### config.mk
export PLATFORM = asap7
export DESIGN_NAME = membus_arbiter_flat
export DESIGN_NICKNAME = d
export VERILOG_FILES = /design/src/rtl/membus_pkg.sv /design/src/rtl/membus_arbiter_if.sv /design/src/rtl/membus_waitcount.sv /design/src/rtl/membus_arbiter.sv /design/src/flat_wrapper.sv
export SDC_FILE = /design/constraint.sdc
export NUM_CORES = 1
export LEC_CHECK = 0
export ABC_AREA = 1
export BUFFER_PORTS_ARGS = -buffer_cell BUFx4_ASAP7_75t_R
export CAP_MARGIN = 40
export CORE_MARGIN = 2
export CORE_UTILIZATION = 50
export CORNER = WC
export CTS_CLUSTER_DIAMETER = 40
export DETAILED_ROUTE_END_ITERATION = 7
export PLACE_DENSITY = 0.81
export SLEW_MARGIN = 20
export SYNTH_ARGS = -nofsm -noshare
export SYNTH_HDL_FRONTEND = slang
export SYNTH_HIERARCHICAL = 1
export SYNTH_MINIMUM_KEEP_SIZE = 0
export SYNTH_SLANG_ARGS = --single-unit
### constraint.sdc
# times in ps, capacitances in fF
create_clock -name CLK -period 420 [get_ports CLK]
set_input_delay 63 -clock CLK [delete_from_list [all_inputs] [get_ports CLK]]
set_output_delay 63 -clock CLK [all_outputs]
set_load 2 [all_outputs]
### src/rtl/membus_pkg.sv
// Shared types for the memory bus arbiter: FSM state encodings, grant codes and the
// wait-state limit, plus the data-first / alternate-on-conflict arbitration function.
package membus_pkg;

  typedef enum logic [1:0] {
    IDLE   = 2'd0,
    SETUP  = 2'd1,
    ACCESS = 2'd2
  } state_t;

  typedef enum logic [1:0] {
    NONE = 2'd0,
    PC   = 2'd1,
    TX   = 2'd2
  } grant_t;

  localparam int unsigned WAIT_STATES_MAX = 15;

  // Data wins a tie unless data also won last time, so neither side can starve.
  function automatic grant_t arbitrate(logic fetch, logic data, grant_t last);
    grant_t win;
    win = NONE;
    if (fetch && data) begin
      win = (last == TX) ? PC : TX;
    end else if (data) begin
      win = TX;
    end else if (fetch) begin
      win = PC;
    end
    return win;
  endfunction

endpackage

### src/rtl/membus_arbiter_if.sv
// Handshake and memory-control bundle between the requesters and the bus arbiter.
interface membus_arbiter_if;
  logic FETCH_REQ;
  logic DATA_REQ;
  logic DATA_WE;
  logic ADDR_PC_ASSERT_bar;
  logic ADDR_TX_ASSERT_bar;
  logic MEM_OE_bar;
  logic MEM_WE_bar;
  logic FETCH_ACK;
  logic DATA_ACK;
  logic STALL;
  logic BUSY;

  modport master (
    output FETCH_REQ, DATA_REQ, DATA_WE,
    input  ADDR_PC_ASSERT_bar, ADDR_TX_ASSERT_bar, MEM_OE_bar, MEM_WE_bar,
    input  FETCH_ACK, DATA_ACK, STALL, BUSY
  );

  modport slave (
    input  FETCH_REQ, DATA_REQ, DATA_WE,
    output ADDR_PC_ASSERT_bar, ADDR_TX_ASSERT_bar, MEM_OE_bar, MEM_WE_bar,
    output FETCH_ACK, DATA_ACK, STALL, BUSY
  );
endinterface

### src/rtl/membus_waitcount.sv
// Loadable 4-bit wait-state down-counter; stops at zero and flags it.
module membus_waitcount (
  input  logic       clk,
  input  logic       rst,
  input  logic       load,
  input  logic       dec,
  input  logic [3:0] load_val,
  output logic       zero
);

  logic [3:0] count_q;

  always_ff @(posedge clk or posedge rst) begin
    if (rst) begin
      count_q <= 4'd0;
    end else if (load) begin
      count_q <= load_val;
    end else if (dec && (count_q != 4'd0)) begin
      count_q <= count_q - 4'd1;
    end
  end

  assign zero = (count_q == 4'd0);

endmodule

### src/rtl/membus_arbiter.sv
// Two-requester memory bus arbiter (fetch vs. data) with address setup and wait states.
// Optional saturating stall counter when MEMBUS_ARBITER_STALLCNT_EN is defined.
module membus_arbiter
  import membus_pkg::*;
#(
  parameter int unsigned WAIT_STATES = 1
) (
  input logic            CLK,
  input logic            RST,
  membus_arbiter_if.slave bus
`ifdef MEMBUS_ARBITER_STALLCNT_EN
  ,
  output logic [15:0]    STALL_COUNT
`endif
);

  localparam int unsigned WsClamp = (WAIT_STATES > WAIT_STATES_MAX) ? WAIT_STATES_MAX
                                                                   : WAIT_STATES;
  localparam logic [3:0] WsLoad = 4'(WsClamp);

  state_t state_q, state_d;
  grant_t grant_q, grant_d;
  grant_t last_q, last_d;
  logic   we_q, we_d;
  logic   wait_zero;
  logic   last_cycle;
  logic   stall;
  grant_t winner;

  membus_waitcount u_waitcount (
    .clk      (CLK),
    .rst      (RST),
    .load     (state_q == SETUP),
    .dec      (state_q == ACCESS),
    .load_val (WsLoad),
    .zero     (wait_zero)
  );

  assign last_cycle = (state_q == ACCESS) && wait_zero;

  always_ff @(posedge CLK or posedge RST) begin
    if (RST) begin
      state_q <= IDLE;
      grant_q <= NONE;
      last_q  <= PC;
      we_q    <= 1'b0;
    end else begin
      state_q <= state_d;
      grant_q <= grant_d;
      last_q  <= last_d;
      we_q    <= we_d;
    end
  end

  always_comb begin
    state_d = state_q;
    grant_d = grant_q;
    last_d  = last_q;
    we_d    = we_q;
    winner  = NONE;
    unique case (state_q)
      IDLE:   winner = arbitrate(bus.FETCH_REQ, bus.DATA_REQ, last_q);
      SETUP:  state_d = ACCESS;
      ACCESS: begin
        // The requester being acked still holds its REQ this cycle; ignore it.
        if (last_cycle) begin
          winner  = arbitrate(bus.FETCH_REQ && (grant_q != PC),
                              bus.DATA_REQ && (grant_q != TX), last_q);
          state_d = IDLE;
          grant_d = NONE;
        end
      end
      default: state_d = IDLE;
    endcase
    if (winner != NONE) begin
      state_d = SETUP;
      grant_d = winner;
      last_d  = winner;
      we_d    = (winner == TX) ? bus.DATA_WE : 1'b0;
    end
  end

  assign stall = bus.FETCH_REQ && !bus.FETCH_ACK;

  always_comb begin
    bus.ADDR_PC_ASSERT_bar = !((state_q != IDLE) && (grant_q == PC));
    bus.ADDR_TX_ASSERT_bar = !((state_q != IDLE) && (grant_q == TX));
    bus.MEM_OE_bar         = !((state_q == ACCESS) && !we_q);
    // Write strobe drops one cycle early so data holds past WE rising, except with no waits.
    bus.MEM_WE_bar         = !((state_q == ACCESS) && we_q && (!wait_zero || (WsLoad == 4'd0)));
    bus.FETCH_ACK          = last_cycle && (grant_q == PC);
    bus.DATA_ACK           = last_cycle && (grant_q == TX);
    bus.STALL              = stall;
    bus.BUSY               = (state_q != IDLE);
  end

`ifdef MEMBUS_ARBITER_STALLCNT_EN
  logic [15:0] stall_cnt_q;

  always_ff @(posedge CLK or posedge RST) begin
    if (RST) begin
      stall_cnt_q <= 16'd0;
    end else if (stall && (stall_cnt_q != 16'hFFFF)) begin
      stall_cnt_q <= stall_cnt_q + 16'd1;
    end
  end

  assign STALL_COUNT = stall_cnt_q;
`endif

endmodule
### src/flat_wrapper.sv
// flat-port wrapper written by rule: the top's interface ports become plain ports
module membus_arbiter_flat import membus_pkg::*;
#(
  parameter int unsigned WAIT_STATES = 1
)
  (CLK, RST, bus_FETCH_REQ, bus_DATA_REQ, bus_DATA_WE, bus_ADDR_PC_ASSERT_bar, bus_ADDR_TX_ASSERT_bar, bus_MEM_OE_bar, bus_MEM_WE_bar, bus_FETCH_ACK, bus_DATA_ACK, bus_STALL, bus_BUSY);
  membus_arbiter_if bus_i ();
  input logic CLK;
  input logic RST;
  input wire logic [$bits(bus_i.FETCH_REQ)-1:0] bus_FETCH_REQ;
  input wire logic [$bits(bus_i.DATA_REQ)-1:0] bus_DATA_REQ;
  input wire logic [$bits(bus_i.DATA_WE)-1:0] bus_DATA_WE;
  output wire logic [$bits(bus_i.ADDR_PC_ASSERT_bar)-1:0] bus_ADDR_PC_ASSERT_bar;
  output wire logic [$bits(bus_i.ADDR_TX_ASSERT_bar)-1:0] bus_ADDR_TX_ASSERT_bar;
  output wire logic [$bits(bus_i.MEM_OE_bar)-1:0] bus_MEM_OE_bar;
  output wire logic [$bits(bus_i.MEM_WE_bar)-1:0] bus_MEM_WE_bar;
  output wire logic [$bits(bus_i.FETCH_ACK)-1:0] bus_FETCH_ACK;
  output wire logic [$bits(bus_i.DATA_ACK)-1:0] bus_DATA_ACK;
  output wire logic [$bits(bus_i.STALL)-1:0] bus_STALL;
  output wire logic [$bits(bus_i.BUSY)-1:0] bus_BUSY;
  assign bus_i.FETCH_REQ = bus_FETCH_REQ;
  assign bus_i.DATA_REQ = bus_DATA_REQ;
  assign bus_i.DATA_WE = bus_DATA_WE;
  assign bus_ADDR_PC_ASSERT_bar = bus_i.ADDR_PC_ASSERT_bar;
  assign bus_ADDR_TX_ASSERT_bar = bus_i.ADDR_TX_ASSERT_bar;
  assign bus_MEM_OE_bar = bus_i.MEM_OE_bar;
  assign bus_MEM_WE_bar = bus_i.MEM_WE_bar;
  assign bus_FETCH_ACK = bus_i.FETCH_ACK;
  assign bus_DATA_ACK = bus_i.DATA_ACK;
  assign bus_STALL = bus_i.STALL;
  assign bus_BUSY = bus_i.BUSY;
  membus_arbiter #(.WAIT_STATES(WAIT_STATES)) u_core (.CLK(CLK), .RST(RST), .bus(bus_i));
endmodule
==> flow_summary.json, run 1 <==
{
  "outcome": "finished clean",
  "ant_nets": 0,
  "setup_viol": 0,
  "fin_worst_skew_ps": 4.02,
  "cts_sinks": 11,
  "final_net_count": 150,
  "syn_inst": 108,
  "p_comb_share_pct": 67.3,
  "crit_path_max_fanout": 3,
  "grt_pass1_vias": 952,
  "vdd_drop_max_mv": 5.57,
  "cp-end-kind": "output pin",
  "avgViaCountPerCell": 5.38,
  "p_switching_mw": 0.104,
  "hold_violations": 0,
  "wl_per_cell_microns": 1.37,
  "core_area_sq_um": 24.9,
  "cts_hold_buf": 0,
  "drc": 0,
  "globalRouteTotalUtil_pct": 3.79,
  "critPathArrivalTime_ps": 346,
  "finalCriticalPeriod_ps": 409,
  "cts_htree_levels": 1,
  "fin_total_pwr_mw": 0.218,
  "synth.avg_cell_area_sq_um": 0.126,
  "tightest_slew_ps": 98.1,
  "syn_to_final_growth_pct": 26.9,
  "ys_seq_area_share_pct": 30.8,
  "fp.dieH_microns": 9.21,
  "clockRootBuffer": "BUFx2",
  "io_buffers": 12,
  "wl_microns": 246,
  "post-place-ws_ps": 45.0,
  "antenna_cells": 0,
  "ff2ff_setup_slack_ps": 24,
  "p_int_mw": 0.113,
  "wl_m4_microns": 21,
  "tns_ps": 0,
  "finalCritPeriodShare_pct": 97.4,
  "ys_top_cells_by_area": "DFFASRHQNx1, OAI21x1, NOR2x1",
  "drive_above_1_share_pct": 31.9,
  "synth_flop_cell": "DFFASRHQNx1",
  "reg2reg_to": "u_core/we_q",
  "synth_cell_type_count": 26,
  "dr.pass1.iters": 2,
  "grt_pass1_wl_microns": 420,
  "max_cap_violations": 0,
  "wirelength_m2_microns": 85,
  "pin_count": 13,
  "worst_path_max_delay_cell": "DFFASRHQNx1",
  "gp_congestion": 0.492,
  "place_hpwl_microns": 205,
  "grt.overflow.total": 0,
  "cp_slowest_stage_delay_ps": 110,
  "reg2regPathDepth": 10,
  "rows": 18,
  "path_buf_inv": 2,
  "start_kind": "register",
  "required_ps": 357,
  "via_count": 969,
  "path_delay_family": "simple AND/OR/NAND/NOR gates",
  "ys_warn_count": 34,
  "swShare_pct": 47.9,
  "synth_top_area_share_pct": 30.8,
  "grt_max_degree": 9,
  "drt_iter0_drc": 13,
  "hold_path_class": "primary input to async pin",
  "die_area_sq_um": 84.8,
  "max_slew_margin_pct": 69.3,
  "worstSkewPairLatency_ps": 58,
  "async_reset_ff_share_pct": 100,
  "seq_power_share_pct": 25.9,
  "powerDensity_nw_per_um2": 12700,
  "maxSlewViolCount": 0,
  "cts_buffer_depth": 2,
  "p_leak_nw": 164,
  "clk_pin_slew_ps": 29,
  "synth_area_leader_cell": "DFFASRHQNx1",
  "timing.final.ws_setup_ps": 11.0,
  "worst_hold_slack_ps": 24.8,
  "fmax_mhz": 2440,
  "fill_cells": 138,
  "die_w_microns": 9.21,
  "reg2reg_from": "u_core/u_waitcount/count_q[0]",
  "cts_tree": "done",
  "crit_chain": "NAND2x2 -> NOR2x2 -> INVx2 -> NOR3x1 -> AND3x1 -> BUFx6f",
  "synthesis.area_sq_um": 13.6,
  "ys_seq_elements": 11,
  "pwr-share-clk_pct": 6.8,
  "cts-buffers-inserted": 3,
  "start_util_pct": 54.4,
  "crit_type": "register to output pin",
  "dr_wl_m3_microns": 133
}
[cells in the mapped netlist, drive strengths merged, types with 2 or more instances]
library cell  count
AO21              5
AO31              2
OAI21            11
NOR3              2
OR3               2
DFFASRHQN        11
NOR2             14
AND2              5
BUF               2
INV              24
NAND2            13
AOI21             4
NAND3             6
TIEHI             2
[flip-flops by register name, indices dropped and copies added, names as in the netlist]
register                    cells
u_core/u_waitcount/count_q      4
u_core/grant_q                  2
u_core/last_q                   2
u_core/state_q                  2
u_core/we_q                     1
[layer usage]
metal | track usage, % | part of all wire [%] | up-vias
M3 | 8.13 | 54 | 58
M4 | 1.64 | 8.5 | 13
M5 | 1.04 | 2.4 | 0
M1 | - | - | 388
M6 | 0 | 0 | 0
M2 | 7.43 | 35 | 510
M7 | 0 | 0 | -
[cell families after synthesis]
family | after synthesis | synth area share, %
AO/OA/AOI/OAI | 23 | 20.3
other | 3 | 0.968
buffers and inverters | 26 | 11.8
AND/OR/NAND/NOR | 45 | 36.1
flip-flops | 11 | 30.8
[placed cells by master, fill, tap and decap left out, types with 5 or more instances in the layout]
cell type	instances
INVx1	18
NOR2x1	13
NAND2x1	10
BUFx2	12
OAI21x1	11
TIEHIx1	12
BUFx4	11
DFFASRHQNx1	11
AO21x1	5
NAND3x1	5
[power groups by stage]
stage | registers [mW] | clock network (mW) | logic (mW)
floorplan | 0.0557 | 0 | 0.119
finish | 0.0563 | 0.0148 | 0.147
CTS | 0.0562 | 0.0151 | 0.144
detailed placement | 0.0581 | 0 | 0.136
global route | 0.0571 | 0.0161 | 0.154
global placement | 0.0575 | 0 | 0.133
[repair_timing]
item                                    CTS  global route
pin swaps                                 2             4
gates resized for setup                   1             3
setup buffers                             5             2
hold endpoints to repair                  0             0
endpoints found under the setup margin    4             1
[worst max-delay path by stage]
| stage | cells after the start | end | slack (ps) | startpoint |
|---|---|---|---|---|
| 2_1_floorplan | 7 | u_core/we_q | 53 | u_core/u_waitcount/count_q[0] |
| 3_3_place_gp | 6 | bus_DATA_ACK | 51 | u_core/u_waitcount/count_q[3] |
| 3_5_place_dp | 6 | bus_DATA_ACK | 45 | u_core/u_waitcount/count_q[3] |
| 4_1_cts | 6 | bus_DATA_ACK | -2 | u_core/u_waitcount/count_q[0] |
| 5_1_grt | 6 | bus_DATA_ACK | -1 | u_core/u_waitcount/count_q[0] |
| 6_report | 6 | bus_DATA_ACK | 11 | u_core/u_waitcount/count_q[3] |
[cell type report]
class                      instances  area, sq um  share of cell area, %
clock buffer                       4        0.292                   1.69
inverter                          24         1.24                   7.20
multi-input combinational         68         7.71                   44.8
sequential                        11         4.17                   24.2
tap                               36         1.05                   6.10
tie                               15        0.656                   3.81
timing repair buffer              22         2.08                   12.1
[through the flow]
| stage | cells | area, sq um | util [%] |
|---|---|---|---|
| finish | 180 | 17.2 | 69.0 |
| global route | 180 | 17.2 | 69.0 |
| CTS | 178 | 17.0 | 68.2 |
| detailed placement | 169 | 16.2 | 65.0 |
| global placement | 169 | 16.2 | 65.0 |
| floorplan | 120 | 14.1 | - |
(Power assumes the default switching activity.)
==> run 2, diff against run 1 <==
--- a/config.mk
+++ b/config.mk
@@ -9,11 +9,12 @@
 export BUFFER_PORTS_ARGS = -buffer_cell BUFx4_ASAP7_75t_R
 export CAP_MARGIN = 40
 export CORE_MARGIN = 2
-export CORE_UTILIZATION = 50
+export CORE_UTILIZATION = 55
 export CORNER = WC
 export CTS_CLUSTER_DIAMETER = 40
 export DETAILED_ROUTE_END_ITERATION = 7
-export PLACE_DENSITY = 0.81
+export GPL_ROUTABILITY_DRIVEN = 0
+export PLACE_DENSITY = 0.87
 export SLEW_MARGIN = 20
 export SYNTH_ARGS = -nofsm -noshare
 export SYNTH_HDL_FRONTEND = slang
==> constraint.sdc (replaced) <==
# times in ps, capacitances in fF
create_clock -name CLK -period 480 [get_ports CLK]
set_input_delay 72 -clock CLK [delete_from_list [all_inputs] [get_ports CLK]]
set_output_delay 72 -clock CLK [all_outputs]
set_load 2 [all_outputs]
==> run 2 against run 1 <==
Effect of this change:
- sequential share of layout area up 1.3 points
- worst setup slack better by 2.5 ps
- largest cell class unchanged
- critical endpoint unchanged
- first-iteration DRC count up 92%
- sequential cell count unchanged
- clock-buffer cell count unchanged
- die area down 5.2%
- register-to-register slack better by 52 ps
==> flow_summary.json, run 2 (synthesis results as in run 1) <==
{
  "antenna_cells": 0,
  "start_kind": "register",
  "fill_cells": 111,
  "worstSkewPairLatency_ps": 60,
  "ant_nets": 0,
  "area.sequential_sq_um": 4.17,
  "cts_htree_levels": 1,
  "cts-buffers-inserted": 3,
  "pin_count": 13,
  "critPathArrivalTime_ps": 395,
  "cts_resized": 0,
  "final_net_count": 141,
  "drc": 0,
  "io_buffers": 12,
  "p_leak_nw": 148,
  "post_cts.repair.setup_buffers": 0,
  "clockRootBuffer": "BUFx2",
  "start_util_pct": 60.8,
  "finalCritPeriodShare_pct": 97.2,
  "core_area_sq_um": 22.3,
  "drive_above_1_share_pct": 26.7,
  "cts_sinks": 11,
  "crit_type": "register to output pin",
  "wl_m4_microns": 17,
  "drt_iter0_drc": 25,
  "fin_worst_skew_ps": 3.76,
  "final_common_cell": "INVx1",
  "mostFrequentLayoutCells": "INVx1, NOR2x1, BUFx4, TIEHIx1",
  "top_register": "u_core/u_waitcount/count_q",
  "timing.final.ws_setup_ps": 13.4,
  "die_area_sq_um": 80.4,
  "via_count": 911,
  "wl_per_cell_microns": 1.34,
  "cts_buffer_depth": 2,
  "grt_pass1_wl_microns": 399,
  "max_cap_violations": 0,
  "crit_path_max_fanout": 6,
  "grt_max_degree": 9,
  "multi_input_area_sq_um": 7.71,
  "globalRouteTotalUtil_pct": 3.88,
  "setup_viol": 0,
  "required_ps": 408,
  "cp-end-kind": "output pin",
  "grt_pass1_vias": 900,
  "outcome": "finished clean",
  "wirelength_m2_microns": 90,
  "rows": 17,
  "largest_reg_flops": 4,
  "grt.overflow.total": 0,
  "powerDensity_nw_per_um2": 11100,
  "hold_violations": 0,
  "dr_wl_m3_microns": 108,
  "place_hpwl_microns": 193,
  "cts_tree": "done",
  "die_w_microns": 8.97,
  "rsz0062_at_grt": "false",
  "avgViaCountPerCell": 5.39,
  "clk_pin_slew_ps": 34,
  "syn_to_final_growth_pct": 20.5,
  "fp.dieH_microns": 8.97,
  "tns_ps": 0,
  "hold_path_class": "primary input to async pin",
  "finalCriticalPeriod_ps": 467,
  "dr.pass1.iters": 2,
  "post-place-ws_ps": 74.2,
  "cts_hold_buf": 0,
  "max_slew_margin_pct": 53.8,
  "vdd_drop_max_mv": 4.29,
  "maxSlewViolCount": 0,
  "tightest_slew_ps": 148,
  "fin_total_pwr_mw": 0.181,
  "fmax_mhz": 2140,
  "wl_microns": 227
}
## run 2: report_power, final
group | switching, mW | internal (mW)
Sequential | 0.0171 | 0.0375
Clock | 0.00750 | 0.00656
Combinational | 0.0640 | 0.0485
Total | 0.0886 | 0.0926
## run 2: layout make-up
class | count | area share, %
Clock buffer | 4 | 1.78
Inverter | 24 | 7.49
Multi-Input combinational cell | 68 | 47.2
Sequential cell | 11 | 25.5
Tap cell | 34 | 6.07
Tie cell | 15 | 4.01
Timing Repair Buffer | 13 | 7.94
## run 2: layer usage
metal | vias up | part of all wire, % | global-route usage, %
M5 | 0 | 4.4 | 1.52
M4 | 13 | 7.5 | 1.55
M1 | 371 | - | -
M6 | 0 | 0 | 0
M7 | - | 0 | 0
M2 | 484 | 40 | 8.36
M3 | 43 | 48 | 7.47
## run 2: worst paths after layout
| check | endpoint | startpoint | depth (start not counted) | slack, ps |
|---|---|---|---|---|
| worst max-delay path | bus_DATA_ACK | u_core/u_waitcount/count_q[0] | 6 | 13 |
| worst min-delay path | u_core/u_waitcount/count_q[1] | RST | 2 | 31 |
| worst max register to register | u_core/u_waitcount/count_q[1] | u_core/state_q[1] | 7 | 76 |
| worst min register to register | u_core/we_q | u_core/we_q | 1 | 90 |
| max in group asynchronous | u_core/last_q[0] | RST | 2 | 381 |
| min in group CLK | u_core/we_q | bus_DATA_WE | 3 | 51 |
## run 2: critical path: stages, from the launching register on
cell and delay, ps:
DFFASRHQNx1 110, NAND2x2 47, NOR2x2 35, INVx1 28, NOR3x1 36, AND3x1 36
BUFx4 41
## run 2: metrics by stage
step | util (%) | hold slack [ps] | area (sq um) | std cells
after floorplan | - | 56.6 | 14.1 | 120
final | 73.3 | 31.1 | 16.3 | 169
after CTS | 73.0 | 31.1 | 16.3 | 169
after global routing | 73.3 | 29.9 | 16.3 | 169
after global placement | 71.7 | 91.7 | 16.0 | 165
after detailed placement | 71.7 | 92.1 | 16.0 | 165
==> run 3, diff against run 2 <==
--- a/config.mk
+++ b/config.mk
@@ -5,7 +5,6 @@
 export SDC_FILE = /design/constraint.sdc
 export NUM_CORES = 1
 export LEC_CHECK = 0
-export ABC_AREA = 1
 export BUFFER_PORTS_ARGS = -buffer_cell BUFx4_ASAP7_75t_R
 export CAP_MARGIN = 40
 export CORE_MARGIN = 2
@@ -14,7 +13,7 @@
 export CTS_CLUSTER_DIAMETER = 40
 export DETAILED_ROUTE_END_ITERATION = 7
 export GPL_ROUTABILITY_DRIVEN = 0
-export PLACE_DENSITY = 0.87
+export PLACE_DENSITY = 0.88
 export SLEW_MARGIN = 20
 export SYNTH_ARGS = -nofsm -noshare
 export SYNTH_HDL_FRONTEND = slang
==> run 3 against run 2 <==
Effect of this change:
- die area shrank 12%
- clock-buffer cell count is the same
- combinational power shrank 25%
- cell count shrank 17%
- synthesized cell count shrank 26%
- worst setup slack gained 6.2 ps
- synthesized area shrank 21%
- register-to-register slack lost 22 ps
- sequential share of layout area grew 4.7 points
- first-iteration DRC count grew 72%
- power shrank 19%
- cell area shrank 16%
==> flow_summary.json, run 3 <==
{
  "outcome": "finished clean",
  "ys_warn_count": 34,
  "die_area_sq_um": 70.6,
  "synthesis.area_sq_um": 10.7,
  "critPathArrivalTime_ps": 388,
  "setup_viol": 0,
  "ys_seq_elements": 11,
  "synth_cell_type_count": 27,
  "cts_tree": "done",
  "final_cells": 141,
  "fmax_mhz": 2170,
  "async_reset_ff_share_pct": 100,
  "drive_above_1_share_pct": 37.8,
  "cts_resized": 0,
  "synth_compound_area_share_pct": 24.6,
  "grt.overflow.total": 0,
  "grt_pass1_vias": 745,
  "max_slew_margin_pct": 67.9,
  "largest_reg_flops": 4,
  "synth_comb_area_leader": "simple AND/OR/NAND/NOR gates",
  "dp_cells": 134,
  "fill_cells": 84,
  "antenna_cells": 0,
  "ys_top_cells_by_area": "DFFASRHQNx1, NAND2x1, INVx1",
  "post-place-ws_ps": 55.2,
  "syn_inst": 80,
  "drc": 0,
  "cts_buffer_depth": 2,
  "globalRouteTotalUtil_pct": 3.84,
  "ys_top_cells_by_count": "DFFASRHQNx1, INVx1, NAND2x1, AND2x2, AO21x1",
  "hold_violations": 0,
  "crit_path_max_fanout": 5,
  "start_util_pct": 61.0,
  "ant_nets": 0,
  "tightest_slew_ps": 103,
  "grt_max_degree": 9,
  "finalCritPeriodShare_pct": 95.9,
  "max_cap_violations": 0,
  "start_kind": "register",
  "cts_hold_buf": 0,
  "worst_path_max_delay_cell": "DFFASRHQNx1",
  "reg2reg_from": "u_core/u_waitcount/count_q[0]",
  "avgViaCountPerCell": 5.67,
  "worst_hold_slack_ps": 33.0,
  "synthAdderAreaFrac_pct": 0,
  "tns_ps": 0,
  "cts-buffers-inserted": 3,
  "reg2reg_to": "u_core/grant_q[0]",
  "fp.dieH_microns": 8.41,
  "rows": 15,
  "powerDensity_nw_per_um2": 10600,
  "clockRootBuffer": "BUFx2",
  "core_area_sq_um": 17.5,
  "p_leak_nw": 126,
  "maxSlewViolCount": 0,
  "top_register": "u_core/u_waitcount/count_q",
  "hold_path_class": "primary input to async pin",
  "ys_seq_area_share_pct": 39.1,
  "ff2ff_setup_slack_ps": 54,
  "grt_pass1_wl_microns": 342,
  "rsz0062_at_grt": "false",
  "clk_pin_slew_ps": 30,
  "synth.avg_cell_area_sq_um": 0.133,
  "vdd_drop_max_mv": 3.29,
  "fin_util_pct": 78.8,
  "syn_to_final_growth_pct": 29.2,
  "path_delay_family": "simple AND/OR/NAND/NOR gates",
  "cp_slowest_stage_delay_ps": 93,
  "worstSkewPairLatency_ps": 59,
  "placed_area_sq_um": 13.3,
  "finalCriticalPeriod_ps": 460,
  "wl_microns": 206,
  "dr.pass1.iters": 3,
  "wl_per_cell_microns": 1.46,
  "io_buffers": 12,
  "cts_sinks": 11,
  "timing.final.ws_setup_ps": 19.6,
  "crit_chain": "AND4x2 -> INVx1 -> OR3x1 -> OA21x2 -> BUFx4",
  "cts_htree_levels": 1,
  "crit_type": "register to output pin",
  "mostFrequentLayoutCells": "BUFx4, TIEHIx1, INVx1, DFFASRHQNx1, BUFx2",
  "yosys.area_share.simple_pct": 26.9,
  "reg2regPathDepth": 7,
  "fin_total_pwr_mw": 0.147,
  "cp-end-kind": "output pin",
  "drt_iter0_drc": 43,
  "die_w_microns": 8.41,
  "synthXorXnorAreaFrac_pct": 0,
  "synth_flop_cell": "DFFASRHQNx1",
  "synth_top_area_share_pct": 39.1,
  "via_count": 800,
  "final_net_count": 117,
  "pin_count": 13,
  "design_area_sq_um": 13.8,
  "fin_worst_skew_ps": 4.15,
  "required_ps": 408,
  "place_hpwl_microns": 167,
  "path_buf_inv": 2,
  "synth_area_leader_cell": "DFFASRHQNx1"
}
[run 3: area by class of cell]
| class | count | area (sq um) | share of cell area, % |
|---|---|---|---|
| Timing Repair Buffer | 17 | 1.59 | 11.5 |
| Sequential cell | 11 | 4.17 | 30.2 |
| Inverter | 15 | 0.714 | 5.18 |
| Tie cell | 15 | 0.656 | 4.76 |
| Clock buffer | 4 | 0.292 | 2.11 |
| Tap cell | 30 | 0.875 | 6.34 |
| Multi-Input combinational cell | 49 | 5.50 | 39.9 |
[run 3: what timing repair did]
action                                  in CTS  in global routing
pin swaps                                    0                  1
cloned                                       0                  0
endpoints found under the setup margin       1                  1
setup buffers                                2                  1
[run 3: report_power, final]
| part | switching, mW | internal (mW) |
|---|---|---|
| logic | 0.0431 | 0.0419 |
| registers | 0.0100 | 0.0382 |
| clock network | 0.00684 | 0.00656 |
[run 3: metal layers]
layer | wire, microns | vias to the layer above | track usage, %
M1 | - | 316 | -
M2 | 87 | 425 | 9.19
M3 | 89 | 54 | 6.63
M4 | 26 | 5 | 1.95
M5 | 2 | 0 | 1.08
M6 | 0 | 0 | 0
M7 | 0 | - | 0
[run 3: cell families after synthesis]
logic type / after synthesis
simple gates: 29
compound gates: 20
buf+inv: 17
flops: 11
other cells: 3
[run 3: worst max-delay path by stage]
stage,start,to,slack [ps],cells past startpoint
2_1_floorplan,u_core/u_waitcount/count_q[0],u_core/grant_q[0],41,7
3_3_place_gp,u_core/u_waitcount/count_q[3],bus_STALL,63,5
3_5_place_dp,u_core/u_waitcount/count_q[3],bus_STALL,55,5
4_1_cts,u_core/u_waitcount/count_q[2],bus_STALL,6,5
5_1_grt,u_core/u_waitcount/count_q[2],bus_STALL,9,5
6_report,u_core/u_waitcount/count_q[0],bus_STALL,20,5
[run 3: worst reg2reg max path: stages (launching register included)]
cell and delay, ps:
DFFASRHQNx1 93, AND4x2 71, INVx1 25, OR3x1 59
BUFx2 43, AO211x2 41, AND2x4 39, AO32x1 50
